### config.mk
export PLATFORM = asap7
export DESIGN_NAME = countdown_sequencer
export DESIGN_NICKNAME = d
export VERILOG_FILES = /design/src/rtl/countdown_sequencer.sv
export SDC_FILE = /design/constraint.sdc
export NUM_CORES = 1
export LEC_CHECK = 0
export BUFFER_PORTS_ARGS = -buffer_cell BUFx2_ASAP7_75t_R
export CORE_MARGIN = 1
export CORE_UTILIZATION = 51
export CORNER = WC
export DETAILED_ROUTE_END_ITERATION = 8
export HOLD_SLACK_MARGIN = 15.0
export PLACE_DENSITY = 0.76
export SETUP_SLACK_MARGIN = 5.0
export SYNTH_ARGS = -nofsm -noshare
export SYNTH_HDL_FRONTEND = slang
export SYNTH_SLANG_ARGS = --single-unit
export TNS_END_PERCENT = 10
### constraint.sdc
# times in ps, capacitances in fF
create_clock -name clk -period 600 [get_ports clk]
set_clock_uncertainty 10 [all_clocks]
set_input_delay 30 -clock clk [delete_from_list [all_inputs] [get_ports clk]]
set_output_delay 30 -clock clk [all_outputs]
set_load 5 [all_outputs]
### src/rtl/countdown_sequencer.sv
`default_nettype none
// +--------------------------------------------------------------------------+
// | countdown_sequencer: loads, prescales and stops an external down counter |
// | at a programmed terminal value, then idles or auto-reloads.              |
// | Revision: 1.0                                                            |
// +--------------------------------------------------------------------------+
module countdown_sequencer #(
    parameter int WIDTH      = 4,
    parameter int PRESCALE_W = 8
) (
    input  logic                  clk,
    input  logic                  clear,
    input  logic                  start,
    input  logic                  stop,
    input  logic                  pause,
    input  logic                  repeat_en,
    input  logic [WIDTH-1:0]      target,
    input  logic [PRESCALE_W-1:0] prescale,
    input  logic [WIDTH-1:0]      ctr_q,
    output logic                  ctr_set,
    output logic                  ctr_cnt,
    output logic                  busy,
    output logic                  done,
    output logic [2:0]            state
);

    localparam logic [2:0] S_IDLE = 3'd0;
    localparam logic [2:0] S_LOAD = 3'd1;
    localparam logic [2:0] S_RUN  = 3'd2;
    localparam logic [2:0] S_HOLD = 3'd3;
    localparam logic [2:0] S_DONE = 3'd4;

    logic [2:0]            r_state;
    logic [WIDTH-1:0]      r_tgt_lat;
    logic [PRESCALE_W-1:0] r_pre_lat;
    logic [PRESCALE_W-1:0] r_pre_cnt;

    logic w_at_target;
    logic w_pre_hit;

    assign w_at_target = (ctr_q == r_tgt_lat);
    assign w_pre_hit   = (r_pre_cnt == r_pre_lat);

    // The terminal check gates ctr_cnt so the counter can never step past target.
    assign ctr_set = (r_state == S_LOAD) && !stop;
    assign ctr_cnt = (r_state == S_RUN) && !stop && !w_at_target && !pause && w_pre_hit;
    assign done    = (r_state == S_DONE) && !stop;
    assign busy    = (r_state != S_IDLE);
    assign state   = r_state;

    always_ff @(posedge clk or posedge clear) begin
        if (clear) begin
            r_state   <= S_IDLE;
            r_tgt_lat <= '0;
            r_pre_lat <= '0;
            r_pre_cnt <= '0;
        end else if (stop && (r_state != S_IDLE)) begin
            r_state <= S_IDLE;
        end else begin
            case (r_state)
                S_IDLE: begin
                    if (start && !stop) begin
                        r_tgt_lat <= target;
                        r_pre_lat <= prescale;
                        r_state   <= S_LOAD;
                    end
                end
                S_LOAD: begin
                    r_pre_cnt <= '0;
                    r_state   <= S_RUN;
                end
                S_RUN: begin
                    if (w_at_target) begin
                        r_state <= S_DONE;
                    end else if (pause) begin
                        r_state <= S_HOLD;
                    end else if (w_pre_hit) begin
                        r_pre_cnt <= '0;
                    end else begin
                        r_pre_cnt <= r_pre_cnt + PRESCALE_W'(1);
                    end
                end
                // pre_cnt is left untouched so the prescale phase resumes where it stopped.
                S_HOLD: begin
                    if (!pause) begin
                        r_state <= S_RUN;
                    end
                end
                S_DONE: begin
                    r_state <= repeat_en ? S_LOAD : S_IDLE;
                end
                default: begin
                    r_state <= S_IDLE;
                end
            endcase
        end
    end

endmodule
`default_nettype wire
### asap7_excerpts/config.mk
# Some lines of asap7/config.mk
# The design's config.mk overrides what is set with ?=.
export DONT_USE_CELLS          = *x1p*_ASAP7* *xp*_ASAP7*
export DONT_USE_CELLS          += SDF* ICG*
export IO_PLACER_H             ?= M4
export IO_PLACER_V             ?= M5
export MIN_ROUTING_LAYER       ?= M2
export MIN_CLK_ROUTING_LAYER   ?= M4
export MAX_ROUTING_LAYER       ?= M7
### asap7_excerpts/tech.lef
# Some lines of asap7/lef/asap7_tech_1x_201209.lef
LAYER M2
  TYPE ROUTING ;
  DIRECTION HORIZONTAL ;
  WIDTH 0.018 ;
  PITCH 0.045 0.036 ;
END M2
LAYER M3
  TYPE ROUTING ;
  DIRECTION VERTICAL ;
  PITCH 0.036 ;
  WIDTH 0.018 ;
END M3
LAYER M4
  TYPE ROUTING ;
  DIRECTION HORIZONTAL ;
  PITCH 0.048 ;
  WIDTH 0.024 ;
END M4
LAYER M5
  TYPE ROUTING ;
  DIRECTION VERTICAL ;
  PITCH 0.048 ;
  WIDTH 0.024 ;
END M5
LAYER M6
  TYPE ROUTING ;
  DIRECTION HORIZONTAL ;
  PITCH 0.064 ;
  WIDTH 0.032 ;
END M6
LAYER M7
  TYPE ROUTING ;
  DIRECTION VERTICAL ;
  PITCH 0.064 ;
  WIDTH 0.032 ;
  TYPE ROUTING ;
  DIRECTION VERTICAL ;
END M7
# Some lines of asap7/lef/asap7sc7p5t_28_R_1x_220121a.lef
SITE asap7sc7p5t
  CLASS CORE ;
  SIZE 0.054 BY 0.270 ;
END asap7sc7p5t
### asap7_excerpts/setRC.tcl
# Some lines of asap7/setRC.tcl
# kohm/um and fF/um, for estimates until the routed wires are extracted.
set_layer_rc -layer M2 -resistance 4.62311E-02 -capacitance 1.84542E-01
set_layer_rc -layer M3 -resistance 3.63251E-02 -capacitance 1.53955E-01
set_layer_rc -layer M4 -resistance 2.03083E-02 -capacitance 1.89434E-01
set_layer_rc -layer M5 -resistance 1.93005E-02 -capacitance 1.71593E-01
set_layer_rc -layer M6 -resistance 1.18619E-02 -capacitance 1.76146E-01
set_layer_rc -layer M7 -resistance 1.25311E-02 -capacitance 1.47030E-01
set_wire_rc -signal -resistance 3.23151E-02 -capacitance 1.73323E-01
set_wire_rc -clock -resistance 5.13971E-02 -capacitance 1.44549E-01
### asap7_excerpts/cells.lib
/* An excerpt, not the whole library; the values are those that the flow read. It holds, for a
   selection of cell families, the type with the most instances after synthesis of the first run. It
   also covers part of the worst setup path after layout of the first run. Delay tables are given
   for some arcs of that path. Units and nominal conditions, the same in each file, are given once.
   Everything else is left out. */
/* asap7/lib/NLDM/asap7sc7p5t_INVBUF_RVT_SS_nldm_220122.lib.gz */
library (asap7sc7p5t_INVBUF_RVT_SS_nldm_211120) {
  delay_model : table_lookup;
  capacitive_load_unit (1,ff);
  leakage_power_unit : "1pW";
  time_unit : "1ps";
  voltage_unit : "1V";
  nom_temperature : 100;
  nom_voltage : 0.63;
  operating_conditions (PVT_0P63V_100C) {
    process : 1;
    temperature : 100;
    voltage : 0.63;
  }
  cell (INVx1_ASAP7_75t_R) {
    area : 0.04374;
    leakage_power () {
      value : 707.158;
    }
    pin (Y) {
      direction : output;
      function : "!A";
      max_capacitance : 46.08;
    }
    pin (A) {
      direction : input;
      capacitance : 0.578766;
    }
  }
}
/* asap7/lib/NLDM/asap7sc7p5t_OA_RVT_SS_nldm_211120.lib.gz */
library (asap7sc7p5t_OA_RVT_SS_nldm_211120) {
  cell (OA21x2_ASAP7_75t_R) {
    area : 0.10206;
    leakage_power () {
      value : 2495.68;
    }
    pin (Y) {
      direction : output;
      function : "(A1 * B) + (A2 * B)";
      max_capacitance : 92.16;
    }
    pin (A1) {
      direction : input;
      capacitance : 0.513005;
    }
    pin (A2) {
      direction : input;
      capacitance : 0.542924;
    }
    pin (B) {
      direction : input;
      capacitance : 0.531608;
    }
  }
}
/* asap7/lib/NLDM/asap7sc7p5t_SEQ_RVT_SS_nldm_220123.lib */
library (asap7sc7p5t_SEQ_RVT_SS_nldm_220123) {
  lu_table_template (delay_template_7x7) {
    variable_1 : input_net_transition;
    variable_2 : total_output_net_capacitance;
  }
  cell (DFFASRHQNx1_ASAP7_75t_R) {
    area : 0.37908;
    leakage_power () {
      value : 4004.39;
    }
    pin (QN) {
      direction : output;
      function : "IQN";
      max_capacitance : 46.08;
      timing () {
        related_pin : "CLK";
        timing_sense : non_unate;
        timing_type : rising_edge;
        cell_fall (delay_template_7x7) {
          index_1 ("5, 10, 20, 40, 80, 160, 320");
          index_2 ("0.72, 1.44, 2.88, 5.76, 11.52, 23.04, 46.08");
          values ( \
            "80.3453, 89.6984, 103.894, 124.444, 157.11, 215.258, 327.35", \
            "82.1774, 91.5516, 105.75, 126.286, 158.988, 217.08, 329.112", \
            "85.879, 95.2297, 109.433, 129.978, 162.66, 220.817, 332.963", \
            "92.7843, 102.134, 116.347, 136.878, 169.595, 227.733, 339.94", \
            "103.8, 113.186, 127.4, 147.952, 180.674, 238.76, 350.848", \
            "119.48, 128.851, 143.06, 163.615, 196.357, 254.443, 366.515", \
            "141.763, 151.05, 165.217, 185.76, 218.484, 276.574, 388.898" \
          );
        }
      }
    }
    pin (CLK) {
      direction : input;
      capacitance : 0.433982;
    }
    pin (D) {
      direction : input;
      capacitance : 0.527811;
    }
    pin (RESETN) {
      direction : input;
      capacitance : 0.704025;
    }
    pin (SETN) {
      direction : input;
      capacitance : 1.02641;
    }
    ff (IQN,IQNN) {
      clear : "!SETN";
      clocked_on : "CLK";
      next_state : "!D";
      preset : "!RESETN";
    }
  }
}
/* asap7/lib/NLDM/asap7sc7p5t_SIMPLE_RVT_SS_nldm_211120.lib.gz */
library (asap7sc7p5t_SIMPLE_RVT_SS_nldm_211120) {
  lu_table_template (delay_template_7x7_x1) {
    variable_1 : input_net_transition;
    variable_2 : total_output_net_capacitance;
  }
  cell (NAND2x1_ASAP7_75t_R) {
    area : 0.08748;
    leakage_power () {
      value : 1019.9;
    }
    pin (Y) {
      direction : output;
      function : "(!A) + (!B)";
      max_capacitance : 46.08;
    }
    pin (A) {
      direction : input;
      capacitance : 0.924899;
    }
    pin (B) {
      direction : input;
      capacitance : 0.924444;
    }
  }
  cell (NOR2x1_ASAP7_75t_R) {
    area : 0.08748;
    pin (Y) {
      direction : output;
      function : "(!A * !B)";
      max_capacitance : 46.08;
      timing () {
        related_pin : "B";
        timing_sense : negative_unate;
        timing_type : combinational;
        cell_fall (delay_template_7x7_x1) {
          index_1 ("5, 10, 20, 40, 80, 160, 320");
          index_2 ("0.72, 1.44, 2.88, 5.76, 11.52, 23.04, 46.08");
          values ( \
            "10.1934, 13.9223, 20.9734, 34.9962, 62.8774, 118.555, 229.875", \
            "11.8605, 15.5936, 22.746, 36.7519, 64.6009, 120.45, 231.687", \
            "15.4593, 19.281, 26.4083, 40.5106, 68.3756, 124.102, 235.211", \
            "20.5977, 25.8017, 33.9297, 48.0459, 75.9674, 131.651, 242.712", \
            "27.8939, 35.2207, 46.3748, 63.4005, 91.3216, 146.939, 257.706", \
            "38.4387, 48.4326, 64.1508, 87.6635, 122.453, 178.686, 287.481", \
            "53.7454, 67.3051, 89.0294, 120.683, 169.392, 239.551, 352.34" \
          );
        }
      }
    }
    pin (A) {
      direction : input;
      capacitance : 0.940205;
    }
    pin (B) {
      direction : input;
      capacitance : 0.955654;
    }
  }
  cell (OR3x1_ASAP7_75t_R) {
    area : 0.08748;
    pin (Y) {
      direction : output;
      function : "(A) + (B) + (C)";
      max_capacitance : 46.08;
      timing () {
        related_pin : "C";
        timing_sense : positive_unate;
        timing_type : combinational;
        cell_rise (delay_template_7x7_x1) {
          index_1 ("5, 10, 20, 40, 80, 160, 320");
          index_2 ("0.72, 1.44, 2.88, 5.76, 11.52, 23.04, 46.08");
          values ( \
            "20.3787, 25.3569, 34.8384, 53.416, 90.3071, 163.919, 311.033", \
            "22.3247, 27.2784, 36.7692, 55.3506, 92.2447, 165.881, 312.98", \
            "25.8415, 30.7887, 40.28, 58.8839, 95.7981, 169.427, 316.541", \
            "31.9927, 36.9696, 46.4907, 65.1122, 102.049, 175.694, 322.813", \
            "40.4234, 45.4454, 54.9813, 73.7287, 110.695, 184.344, 331.441", \
            "51.9937, 57.2355, 66.8138, 85.4627, 122.404, 196.219, 343.371", \
            "67.084, 72.8118, 82.5984, 101.134, 138.098, 211.882, 359.214" \
          );
        }
      }
    }
    pin (A) {
      direction : input;
      capacitance : 0.549179;
    }
    pin (B) {
      direction : input;
      capacitance : 0.510903;
    }
    pin (C) {
      direction : input;
      capacitance : 0.511424;
    }
  }
}
Yosys cells after proc, flatten, opt, wreduce, memory -nomap -nowiden --
Index checks and enable logic that the tools add are counted.
Storage, ports and cells: register bits after elaboration 23, output and inout bits 7, word-level logic and storage cells 45
Operators by class: add/sub/neg operators 1, eq/ne operators 11, muxes and demuxes 11, bitwise gates (word level) 1, reductions and logical operators 17
Operators by type and width (count):
- $mux 8 | 3
- $pmux 8 s2 | 1
- $mux 3 | 5
- $pmux 3 s5 | 1
- $add 8x1->8 const B | 1
- $eq 8x8->1 | 1
- $logic_and 1x1->1 | 8
- $eq 3x2->1 const B | 2
- $ne 3x3->1 const B | 2
- $reduce_and 3->1 | 2
- $eq 4x4->1 | 1
- $ne 2x2->1 const B | 2
- $ne 4x3->1 const B | 1
- $reduce_and 4->1 | 1
- $eq 3x1->1 const B | 1
- $eq 3x3->1 const B | 1
- $logic_not 1->1 | 3
- $logic_not 3->1 | 1
- $reduce_bool 3->1 | 1
- $reduce_bool 2->1 | 1
- $mux 1 | 1
- $not 1->1 | 1

Depth between registers and ports, before layout --
Gate-level depths: netlist of the first run.
depth after elaboration 5, depth in mapped cells 8

Worst setup path before layout of the first run --
Ideal clock, no wire load.
path kind register to register, start point register r_state[0] (netlist: state[0]), end point register r_pre_lat[0], setup time 34.0 ps, arrival 359.1 ps, required time 556.0 ps, path slack 196.9 ps, cell stages (with the launch flop) 9, path buffers 3, period minus slack after synthesis 403.1 ps, cell sequence DFFASRHQNx1 > BUFx4f > AND3x1 > INVx2 > OR3x1 > BUFx6f > BUFx12f > NAND2x1 > OA21x2
Between the ends: longest elaborated chain between the ends 4, elaborated cells on any way between the ends 5
Ends and longest elaborated chain:
- from (decl) | RTL line 33 | logic [2:0] r_state;
- from (signal assigned) | RTL line 90 | r_state <= repeat_en ? S_LOAD : S_IDLE;
- $reduce_bool 3->1
- named net busy | RTL line 22 | output logic busy,
- $logic_and 1x1->1 | RTL line 57 | end else if (stop && (r_state != S_IDLE)) begin
- $not 1->1 (no line)
- $reduce_and 3->1 (no line)
- to (signal assigned) | RTL line 64 | r_pre_lat <= prescale;
- to (decl) | RTL line 35 | logic [PRESCALE_W-1:0] r_pre_lat;
The timed path passes the listed nets, and every way through them passes these cells. A chain may end at the register's enable or synchronous reset.

Worst setup path in the final report of the first run --
start point register r_tgt_lat[2], end point output ctr_cnt
Between the ends: longest elaborated chain between the ends 5
Ends and longest elaborated chain:
- from (decl) | RTL line 34 | logic [WIDTH-1:0] r_tgt_lat;
- from (signal assigned) | RTL line 63 | r_tgt_lat <= target;
- $eq 4x4->1 | RTL line 41 | assign w_at_target = (ctr_q == r_tgt_lat);
- $logic_not 1->1 | RTL line 46 | assign ctr_cnt = (r_state == S_RUN) && !stop && !w_at_target && !pause && w_pre_hit;
- $logic_and 1x1->1 (3 in a row) | RTL line 46
- to (decl) | RTL line 21 | output logic ctr_cnt,
No other way between the ends.

The excerpt's cells in the synthesized netlist of the first run --
Cells by type:
- DFFASRHQNx1 | count 23, total area 8.719 sq um
- OA21x2 | count 16, total area 1.633 sq um
- INVx1 | count 16, total area 0.700 sq um
- NAND2x1 | count 14, total area 1.225 sq um
- NOR2x1 | count 8, total area 0.700 sq um
- OR3x1 | count 6, total area 0.525 sq um
- other types (21) | count 61, total area 7.246 sq um
- total | count 144, total area 20.747 sq um

Cell delays on the worst setup path of the routed design of the first run --
Extracted parasitics: loads include the wires, and delays are computed at the effective capacitance, not at the whole load.
Launch: path kind register to output, launch clock arrival 71.3 ps
Arc by arc:
- DFFASRHQNx1 | pins CLK to QN, transitions rise to fall, wire delay to the input 0.0 ps, input transition 59.9 ps, fanout 2, load capacitance 2.03 fF, cell delay 113.4 ps
- XOR2x2 | pins A to Y, transitions fall to rise, wire delay to the input 0.1 ps, input transition 52.0 ps, fanout 1, load capacitance 0.59 fF, cell delay 57.8 ps
- AND4x1 | pins D to Y, transitions rise to rise, wire delay to the input 0.0 ps, input transition 14.3 ps, fanout 5, load capacitance 4.49 fF, cell delay 73.5 ps
- OR3x1 | pins C to Y, transitions rise to rise, wire delay to the input 0.6 ps, input transition 76.8 ps, fanout 3, load capacitance 2.13 fF, cell delay 49.2 ps
- OR3x1 | pins A to Y, transitions rise to rise, wire delay to the input 0.1 ps, input transition 37.6 ps, fanout 1, load capacitance 1.02 fF, cell delay 31.2 ps
- NOR2x1 | pins B to Y, transitions rise to fall, wire delay to the input 0.1 ps, input transition 20.1 ps, fanout 1, load capacitance 0.83 fF, cell delay 16.0 ps
- BUFx2 | pins A to Y, transitions fall to fall, wire delay to the input 0.1 ps, input transition 18.2 ps, fanout 1, load capacitance 5.14 fF, cell delay 42.9 ps
At the end point: arrival 456.9 ps, required time 560.0 ps, path slack 103.1 ps

==> results of run 1 <==
Yosys cell counts, drive strengths merged:
| cell | count |
|---|---|
| AO21 | 11 |
| XOR2 | 12 |
| OAI21 | 1 |
| OA21 | 16 |
| AND3 | 3 |
| AND2 | 4 |
| NOR3 | 1 |
| BUF | 5 |
| OR4 | 4 |
| INV | 17 |
| DFFASRHQN | 23 |
| AO22 | 7 |
| OA211 | 2 |
| TIEHI | 1 |
| OR5 | 1 |
| AND4 | 3 |
| OR3 | 6 |
| AO221 | 1 |
| AOI221 | 1 |
| NOR2 | 8 |
| OR2 | 3 |
| NAND2 | 14 |
worst min-delay path, stage by stage:
cell and delay, ps:
BUFx2_ASAP7_75t_R 23, BUFx2_ASAP7_75t_R 26, BUFx2_ASAP7_75t_R 26, OA21x2_ASAP7_75t_R 34
metrics by stage:
step / area, sq um / setup WS, ps / utilization / hold slack (ps)
floorplan: 21.71 / 196.9 / - / 34.84
global placement: 24.48 / 150.8 / 0.6239 / 60.31
detailed placement: 24.48 / 141.5 / 0.6239 / 60.48
CTS: 26.87 / 102.1 / 0.6849 / 17.61
global route: 26.87 / 90.77 / 0.6849 / 17.57
finish: 26.87 / 103.1 / 0.6849 / 19.87
cell families after synthesis:
| logic type | Yosys count | share of synthesized area |
|---|---|---|
| compound gates | 39 | 0.2031 |
| other cells | 1 | 0.002108 |
| xor+xnor | 12 | 0.09346 |
| flops | 23 | 0.4202 |
| simple gates | 47 | 0.2080 |
| buf+inv | 22 | 0.07309 |
cells in the final DEF, fill, tap and decap left out, drive strengths merged:
cell,netlist,final
OR4,4,4
OR3,6,6
XOR2,12,12
OA211,2,2
NAND2,14,14
NOR3,1,1
NOR2,8,8
AO221,1,1
OA21,16,16
DFFASRHQN,23,23
TIEHI,1,23
AOI221,1,1
AO22,7,7
OAI21,1,1
AND2,4,4
OR2,3,3
BUF,5,61
AO21,11,11
OR5,1,1
AND3,3,3
INV,17,17
AND4,3,3
worst min path at each step:
stage,start,to,slack [ps],depth (start not counted)
floorplan,prescale[0],r_pre_lat[0]$_DFFE_PP0P_,35,1
global placement,prescale[3],r_pre_lat[3]$_DFFE_PP0P_,60,2
detailed placement,target[1],r_tgt_lat[1]$_DFFE_PP0P_,60,2
CTS,stop,state[2]$_DFFE_PP0P_,18,4
global route,prescale[5],r_pre_lat[5]$_DFFE_PP0P_,18,4
finish,prescale[5],r_pre_lat[5]$_DFFE_PP0P_,20,4
area by class of cell:
| class | instances | area (sq um) | area share |
|---|---|---|---|
| clock buffer | 4 | 0.4228 | 0.01574 |
| timing repair buffer | 57 | 4.155 | 0.1546 |
| tie | 23 | 1.006 | 0.03744 |
| multi-input combinational | 98 | 10.47 | 0.3896 |
| sequential | 23 | 8.719 | 0.3245 |
| inverter | 17 | 0.7582 | 0.02821 |
| tap | 46 | 1.341 | 0.04992 |
where the power goes:
group          switching (mW)  internal (mW)  total (mW)
registers              0.0140         0.0478      0.0618
clock network          0.0109        0.00953      0.0204
logic                  0.0354         0.0472      0.0828
per-layer routing:
metal	part of all wire	GRT usage	vias up
M1	-	-	618
M2	0.36	0.1493	881
M3	0.52	0.1473	74
M4	0.073	0.02401	18
M5	0.039	0.02583	0
M6	0	0	0
M7	0	0	-
timing repair:
item | in CTS | in global routing
hold endpoints to repair | 37 | 0
hold buffers | 27 | 0
setup endpoints to repair | 0 | 0
sequential cells by signal, indices dropped and copies added (netlist names):
name / flops
r_tgt_lat: 4
r_pre_lat: 8
state: 3
r_pre_cnt: 8
==> reports/qor.log, run 1 <==
INFO  run_status     run_status=finished clean
INFO  sta            rsz0062_at_grt=false
INFO  synthesis      synth_area=20.75squm
INFO  clock_network  clockRootBuffer=BUFx2_ASAP7_75t_R
INFO  power          total_power=0.1651mW
INFO  worst_setup_path cp_num_buf_inv=1
INFO  layout         area_growth=29.52%
INFO  floorplanning  std_cell_rows=23
INFO  routing        via_count_normalized_by_instance_count=5.937
INFO  global_route   grt_max_degree=25
INFO  worst_setup_path maximum_fanout_encountered_on_the_critical_timing_path=5
INFO  layout         fill_cells=198
INFO  worst_setup_path cpMaxStageDelayCell=DFFASRHQNx1_ASAP7_75t_R
INFO  worst_setup_path path_common_cell=OR3x1_ASAP7_75t_R
INFO  place          gp_congestion=0.4819
INFO  synthesis      netlist_top_cells_area=DFFASRHQNx1_ASAP7_75t_R, XOR2x2_ASAP7_75t_R, OA21x2_ASAP7_75t_R, NAND2x1_ASAP7_75t_R, AO21x1_ASAP7_75t_R
INFO  routing        drt-pass1-iter-count=2
INFO  worst_setup_path cp-start-kind=register
INFO  sta            timing.max_slew.rel_slack=0.5018
INFO  layout         drive_above_1_share=0.4414
INFO  synthesis      synth_cell_types=27
INFO  worst_setup_path worstSetupPathDepth=6
INFO  floorplanning  die_outline_height=8.378microns
INFO  floorplanning  top_level_ports=29
INFO  routing        drtAntennaViolNets=0
INFO  power          leakage=252.2nW
INFO  synthesis      synth.yosys.warnings=1
INFO  clock_network  clock_path_buffers=2
INFO  clock_network  cts_setup_buffers=0
INFO  routing        detail_route.wl_per_cell=1.422microns
INFO  worst_setup_path setup.worst_path.end_class=output port
INFO  floorplanning  die_width=8.378microns
INFO  power          power.ir.vdd_worst=1.871mV
INFO  worst_setup_path cp_cell_sequence=XOR2x2 -> AND4x1 -> OR3x1 -> OR3x1 -> NOR2x1 -> BUFx2
INFO  routing        drt_iter0_drc=41
INFO  global_route   grt_first_pass_wirelength=620microns
INFO  floorplanning  floorplan.initialDensity=0.5288
INFO  layout         n_antenna_cell=0
INFO  routing        m3_wirelength=199microns
INFO  worst_setup_path critPathCapture=ctr_cnt
INFO  floorplanning  core-area=39.23squm
INFO  power          power_density=6143nW/um^2
INFO  clock_network  clkSlewWorstSetupHoldPaths=64ps
INFO  min_path       worstHoldPathType=in2reg
INFO  worst_setup_path r2r-start=state[1]$_DFFE_PP0P_
INFO  sta            finalHoldViolCount=0
INFO  synthesis      synth_top_area_cell=DFFASRHQNx1_ASAP7_75t_R
INFO  routing        postRouteWirelength=381microns
INFO  sta            max_slew.worst_pin.slew=159.4ps
INFO  clock_network  number_of_buffers_inserted_during_clock_tree_synthesis=3
INFO  synthesis      synth_seq_cells=23
INFO  worst_setup_path worst-r2r-setup-slack=133ps
INFO  sta            slew_viol_final=0
INFO  sta            finalWorstPathRequiredPeriod=496.9ps
INFO  worst_setup_path crit-reg2reg-capture=r_pre_lat[5]$_DFFE_PP0P_
INFO  routing        drc_errors=0
INFO  routing        num_vias=1591
INFO  synthesis      synth_largest_type_area_fraction=0.4202
INFO  worst_setup_path worst-endpoint-arrival=457ps
INFO  place          placed_cells=237
INFO  clock_network  clock-sinks=23
INFO  floorplanning  die_area=70.19squm
INFO  job            drv.max_cap_violation_count=0
INFO  worst_setup_path max_stage_delay=113ps
INFO  synthesis      synth_cells=144
INFO  clock_network  clock_latency_late_sink=73ps
INFO  global_route   track_usage=0.07070
INFO  layout         fin_cells=268
INFO  sta            period_share=0.8281
INFO  clock_network  tritoncts_clock_tree=built
INFO  synthesis      synth_area_per_cell=0.1441squm
INFO  clock_network  ctsResizeCount=0
INFO  synthesis      synth.yosys.seq_area_share=0.4202
INFO  global_route   number_of_global_route_vias_before_repair=1468
INFO  layout         final_net_count=245
INFO  place          hpwl=280.3microns
INFO  worst_setup_path launch_point_of_the_critical_path=r_tgt_lat[2]$_DFFE_PP0P_
INFO  sta            report.final.setup_viol=0
INFO  routing        m4_wirelength=28microns
INFO  routing        wl_m2=138microns
INFO  worst_setup_path critPathKind=reg2out
INFO  sta            fmaxAchievable=2.013GHz
INFO  clock_network  cts_max_level=1
INFO  sta            fin_setup_tns=0ps
INFO  worst_setup_path cp_top_family=simple AND/OR/NAND/NOR gates
INFO  place          buffer_ports.inserted=28
INFO  worst_setup_path endpoint_required_time_on_the_critical_path=560ps
INFO  global_route   grt_overflow_total=0
INFO  worst_setup_path worst_r2r_path_depth=6
Power figures use the tool's default switching activity.
==> run 2: changes to the inputs <==
clock period = 485 ps   (was 600 ps; I/O delays follow)
==> run 2 against run 1 <==
  * Clock-buffer cell count did not move
  * Via count rose by 5.5%
  * Non-clock buffer count rose by 22
  * Critical endpoint unchanged
==> reports/qor.log, run 2 (same netlist as run 1, synthesis figures left out) <==
INFO  routing        drtAntennaViolNets=0
INFO  power          share_seq_of_total_power=0.329
INFO  sta            fin_setup_tns=0ps
INFO  layout         n_antenna_cell=0
INFO  min_path       worstHoldPathType=in2reg
INFO  routing        wl_m2=147microns
INFO  floorplanning  core-area=39.23squm
INFO  layout         drive_above_1_share=0.4959
INFO  worst_setup_path cp_num_buf_inv=1
INFO  run_status     run_status=finished clean
INFO  sta            max_slew.worst_pin.slew=252.3ps
INFO  worst_setup_path max_stage_delay=130ps
INFO  job            drv.max_cap_violation_count=0
INFO  layout         final_net_count=267
INFO  routing        postRouteWirelength=420microns
INFO  routing        detail_route.wl_per_cell=1.448microns
INFO  sta            rsz0062_at_grt=false
INFO  clock_network  clockRootBuffer=BUFx2_ASAP7_75t_R
INFO  routing        num_vias=1679
INFO  floorplanning  floorplan.initialDensity=0.5288
INFO  power          intPower=0.1397mW
INFO  clock_network  clock-sinks=23
INFO  clock_network  number_of_buffers_inserted_during_clock_tree_synthesis=3
INFO  power          combPwrFrac=0.556
INFO  worst_setup_path cp-start-kind=register
INFO  power          power.ir.vdd_worst=2.806mV
INFO  routing        m3_wirelength=226microns
INFO  floorplanning  die_area=70.19squm
INFO  clock_network  tritoncts_clock_tree=built
INFO  layout         fin_cells=290
INFO  routing        drt_iter0_drc=23
INFO  floorplanning  std_cell_rows=23
INFO  clock_network  cts_max_level=1
INFO  floorplanning  top_level_ports=29
INFO  power          p_clk_frac=0.115
INFO  floorplanning  die_outline_height=8.378microns
INFO  worst_setup_path worst-r2r-setup-slack=40ps
INFO  power          total_power=0.2192mW
INFO  place          hpwl=280.3microns
INFO  global_route   grt_first_pass_wirelength=656microns
INFO  clock_network  clock_latency_late_sink=73ps
INFO  global_route   track_usage=0.07516
INFO  worst_setup_path setup.worst_path.end_class=output port
INFO  worst_setup_path endpoint_required_time_on_the_critical_path=451ps
INFO  worst_setup_path critPathKind=reg2out
INFO  power          power_switching_share=0.3613
INFO  sta            report.final.setup_viol=0
INFO  global_route   grt_max_degree=25
INFO  routing        drt-pass1-iter-count=4
INFO  sta            slew_viol_final=0
INFO  sta            timing.max_slew.rel_slack=0.2114
INFO  sta            finalWorstPathRequiredPeriod=467.2ps
INFO  layout         top_regs=r_pre_cnt: 8 flops, r_pre_lat: 8 flops, r_tgt_lat: 4 flops
INFO  power          netSwitchingPower=0.07918mW
INFO  layout         area_growth=37.39%
INFO  sta            period_share=0.9633
INFO  sta            fmaxAchievable=2.140GHz
INFO  routing        drc_errors=0
INFO  power          leakage=277.9nW
INFO  sta            finalHoldViolCount=0
INFO  layout         layout.cells.most_common=BUFx2_ASAP7_75t_R
INFO  worst_setup_path worst-endpoint-arrival=433ps
INFO  clock_network  clkSlewWorstSetupHoldPaths=61ps
INFO  routing        via_count_normalized_by_instance_count=5.790
INFO  global_route   number_of_global_route_vias_before_repair=1498
INFO  routing        m4_wirelength=28microns
INFO  worst_setup_path cp_cell_sequence=XOR2x2 -> OR4x1 -> OR3x1 -> NOR2x1 -> BUFx2
INFO  worst_setup_path maximum_fanout_encountered_on_the_critical_timing_path=5
INFO  layout         fill_cells=184
INFO  power          power_density=7690nW/um^2
INFO  layout         layout_common_cells=BUFx2_ASAP7_75t_R, DFFASRHQNx1_ASAP7_75t_R, TIEHIx1_ASAP7_75t_R
INFO  place          gp_congestion=0.5159
INFO  global_route   grt_overflow_total=0
INFO  place          placed_cells=239
INFO  place          buffer_ports.inserted=28
INFO  floorplanning  die_width=8.378microns
INFO  worst_setup_path cpMaxStageDelayCell=DFFASRHQNx1_ASAP7_75t_R
INFO  worst_setup_path cp_top_family=simple AND/OR/NAND/NOR gates
INFO  clock_network  clock_path_buffers=2
## run 2: what timing repair did
action                     in CTS  in global routing
resized for setup               1                  0
setup endpoints to repair       1                  1
pin swaps                       0                  2
setup buffers                   4                  6
hold endpoints to repair       32                  6
hold buffers                   31                  6
gates cloned                    0                  0
## run 2: through the flow
step             util  setup slack, ps  hold slack [ps]  cell area (sq um)
3_3_place_gp   0.6280            78.88            54.55              24.64
4_1_cts        0.7042            12.80            15.19              27.63
5_1_grt        0.7265            5.679            13.38              28.50
2_1_floorplan       -            81.92            29.09              21.71
3_5_place_dp   0.6280            70.37            54.90              24.64
6_report       0.7265            17.81            17.40              28.50
## run 2: worst register-to-register path, stage by stage, from the launching register on
cell	delay [ps]
DFFASRHQNx1_ASAP7_75t_R	120
AND3x1_ASAP7_75t_R	63
INVx2_ASAP7_75t_R	17
OR3x1_ASAP7_75t_R	46
BUFx3_ASAP7_75t_R	59
NAND2x1_ASAP7_75t_R	42
OA21x2_ASAP7_75t_R	38
BUFx2_ASAP7_75t_R	27
## run 2: path summary, 6_finish.rpt
| kind | depth (start not counted) | from | to |
|---|---|---|---|
| min reg2reg | 2 | r_pre_lat[4]$_DFFE_PP0P_ | r_pre_lat[4]$_DFFE_PP0P_ |
| min | 4 | target[2] | r_tgt_lat[2]$_DFFE_PP0P_ |
| max in group asynchronous | 4 | clear | r_pre_lat[2]$_DFFE_PP0P_ |
| max reg2reg | 7 | state[2]$_DFFE_PP0P_ | r_pre_lat[5]$_DFFE_PP0P_ |
| max | 5 | r_pre_cnt[2]$_DFFE_PP0P_ | ctr_cnt |
| min in group asynchronous | 3 | clear | r_tgt_lat[1]$_DFFE_PP0P_ |
## run 2: layout make-up
cell class / instances / area, sq um / share of cell area
Multi-Input combinational cell: 98 / 10.48 / 0.3678
Sequential cell: 23 / 8.719 / 0.3059
Tie cell: 23 / 1.006 / 0.03529
Clock buffer: 4 / 0.4228 / 0.01483
Inverter: 17 / 0.7582 / 0.02660
Tap cell: 46 / 1.341 / 0.04706
Timing Repair Buffer: 79 / 5.774 / 0.2026
## run 2: power groups by stage
stage	Sequential, mW	Combinational (mW)	Clock, mW
after global placement	0.0735	0.103	0
after global routing	0.0733	0.127	0.0268
after CTS	0.0721	0.115	0.0253
final	0.0721	0.122	0.0251
after detailed placement	0.0742	0.104	0
after floorplan	0.0714	0.0966	0
## run 2: per-layer routing
metal,share of wire,vias to the layer above,GRT usage
M1,-,662,-
M2,0.35,900,0.1565
M3,0.54,94,0.1589
M4,0.067,23,0.02161
M5,0.045,0,0.03088
M6,0,0,0
M7,0,-,0
==> run 3: changes to the inputs <==
CORE_MARGIN = 2   (was 1)
==> run 3 against run 2 <==
  * Clock-buffer cell count unchanged
  * Maximum frequency up 0.66%
  * Worst hold slack better by 0.22 ps
  * Non-clock buffer count down 5
  * Register-to-register slack about the same
  * Combinational power down 3%
  * Cell count down 1.7%
==> reports/qor.log, run 3 (same netlist as run 1, synthesis figures left out) <==
INFO  clock_network  clock-sinks=23
INFO  floorplanning  floorplan.initialDensity=0.5288
INFO  routing        detail_route.wl_per_cell=1.512microns
INFO  clock_network  clock_latency_late_sink=73ps
INFO  global_route   number_of_global_route_vias_before_repair=1613
INFO  sta            finalHoldViolCount=0
INFO  layout         area_growth=35.70%
INFO  clock_network  number_of_buffers_inserted_during_clock_tree_synthesis=3
INFO  floorplanning  std_cell_rows=23
INFO  worst_setup_path maximum_fanout_encountered_on_the_critical_timing_path=5
INFO  job            drv.max_cap_violation_count=0
INFO  global_route   grt_first_pass_wirelength=706microns
INFO  global_route   grt_max_degree=25
INFO  power          power.ir.vdd_worst=2.611mV
INFO  sta            fmaxAchievable=2.155GHz
INFO  sta            timing.max_slew.rel_slack=0.1712
INFO  clock_network  clkSlewWorstSetupHoldPaths=59ps
INFO  floorplanning  die_area=107.7squm
INFO  min_path       hp-start=prescale[4]
INFO  layout         top_regs=r_pre_cnt: 8 flops, r_pre_lat: 8 flops, r_tgt_lat: 4 flops
INFO  worst_setup_path setup.worst_path.end_class=output port
INFO  sta            fin_setup_tns=0ps
INFO  layout         layout.cells.most_common=BUFx2_ASAP7_75t_R
INFO  worst_setup_path crit-reg2reg-capture=r_pre_lat[3]$_DFFE_PP0P_
INFO  routing        num_vias=1644
INFO  global_route   grt_overflow_total=0
INFO  routing        postRouteWirelength=431microns
INFO  clock_network  cts_max_level=1
INFO  routing        drtAntennaViolNets=0
INFO  floorplanning  die_outline_height=10.38microns
INFO  routing        drt_iter0_drc=33
INFO  sta            report.final.setup_viol=0
INFO  sta            max_slew.worst_pin.slew=265.2ps
INFO  min_path       holdPathEnd=r_pre_lat[4]$_DFFE_PP0P_
INFO  routing        via_count_normalized_by_instance_count=5.768
INFO  worst_setup_path r2r-start=state[1]$_DFFE_PP0P_
INFO  global_route   track_usage=0.04882
INFO  layout         drive_above_1_share=0.4854
INFO  clock_network  clock_path_buffers=2
INFO  layout         layout_common_cells=BUFx2_ASAP7_75t_R, DFFASRHQNx1_ASAP7_75t_R, TIEHIx1_ASAP7_75t_R
INFO  worst_setup_path worst_r2r_path_depth=7
INFO  layout         n_antenna_cell=0
INFO  worst_setup_path worst-r2r-setup-slack=41ps
INFO  place          buffer_ports.inserted=28
INFO  floorplanning  core-area=39.23squm
INFO  layout         utilization=0.7176
INFO  sta            rsz0062_at_grt=false
INFO  worst_setup_path worst-endpoint-arrival=430ps
INFO  sta            slew_viol_final=0
INFO  worst_setup_path cp-start-kind=register
INFO  routing        drc_errors=0
INFO  min_path       timing.hold.worst_path_depth=4
INFO  layout         final_net_count=262
INFO  worst_setup_path critPathKind=reg2out
INFO  clock_network  clockRootBuffer=BUFx2_ASAP7_75t_R
INFO  sta            finalWorstPathRequiredPeriod=464.1ps
INFO  min_path       worstHoldPathType=in2reg
INFO  sta            period_share=0.9569
INFO  run_status     run_status=finished clean
INFO  place          gp_congestion=0.5191
INFO  floorplanning  die_width=10.38microns
INFO  place          hpwl=312.9microns
INFO  floorplanning  top_level_ports=29
INFO  power          leakage=272.9nW
INFO  power          power_density=7710nW/um^2
INFO  clock_network  tritoncts_clock_tree=built
INFO  routing        drt-pass1-iter-count=4
INFO  worst_setup_path endpoint_required_time_on_the_critical_path=451ps
run 3: cell types whose count changed in the layout (fill, tap and decap cells not counted):
cell / change
BUFx2_ASAP7_75t_R: -6
BUFx3_ASAP7_75t_R: +1
run 3: layout make-up:
class                           instances  area [sq um]
Timing Repair Buffer                   74         5.424
Tie cell                               23         1.006
Fill cell                             186         11.08
Sequential cell                        23         8.719
Inverter                               17        0.7582
Clock buffer                            4        0.4228
Multi-Input combinational cell         98         10.48
Tap cell                               46         1.341
run 3: what timing repair did:
item                       4_1_cts  5_1_grt
cloned                           0        0
pin swaps                        0        2
setup buffers                    4        3
hold buffers                    32        3
setup endpoints to repair        1        1
hold endpoints to repair        33        3
gates resized for setup          1        1
run 3: worst max path at each step:
stage / to / start / slack [ps] / cells after the start
after floorplan: r_pre_lat[0]$_DFFE_PP0P_ / state[0]$_DFFE_PP0P_ / 82 / 8
after global placement: r_pre_cnt[3]$_DFFE_PP0P_ / r_pre_cnt[0]$_DFFE_PP0P_ / 66 / 5
after detailed placement: r_pre_cnt[3]$_DFFE_PP0P_ / r_pre_cnt[0]$_DFFE_PP0P_ / 62 / 5
after CTS: ctr_cnt / r_pre_cnt[0]$_DFFE_PP0P_ / 10 / 5
after global routing: ctr_cnt / r_pre_cnt[0]$_DFFE_PP0P_ / 8 / 5
final: ctr_cnt / r_pre_cnt[0]$_DFFE_PP0P_ / 21 / 5
run 3: metal layers:
| layer | track usage | routed length [microns] | up-vias |
|---|---|---|---|
| M2 | 0.1011 | 152 | 882 |
| M4 | 0.01846 | 38 | 21 |
| M5 | 0.01899 | 19 | 0 |
| M7 | 0 | 0 | - |
| M1 | - | - | 652 |
| M6 | 0 | 0 | 0 |
| M3 | 0.09885 | 221 | 89 |
run 3: report_power, final:
part	internal (mW)	total, mW	switching (mW)	leakage, nW
Clock	0.0118	0.0252	0.0134	7.07
Sequential	0.0592	0.0734	0.0142	53.4
Combinational	0.0678	0.118	0.0504	212
run 3: worst max-delay path, cell delays in order, from the launching register on:
cell and delay (ps):
DFFASRHQNx1_ASAP7_75t_R 134, XOR2x1_ASAP7_75t_R 51, OR4x1_ASAP7_75t_R 66, OR3x1_ASAP7_75t_R 51
NOR2x1_ASAP7_75t_R 18, BUFx3_ASAP7_75t_R 37
run 3: per-stage QoR:
step	instances	hold slack, ps	area (sq um)	setup WS (ps)	total power, mW
floorplan	166	29.09	21.71	81.92	0.1680
global placement	239	54.47	24.64	65.95	0.1768
detailed placement	239	54.88	24.64	61.83	0.1786
finish	285	17.62	28.15	20.89	0.2171
CTS	279	15.01	27.70	9.614	0.2138
global route	285	15.00	28.15	7.705	0.2246
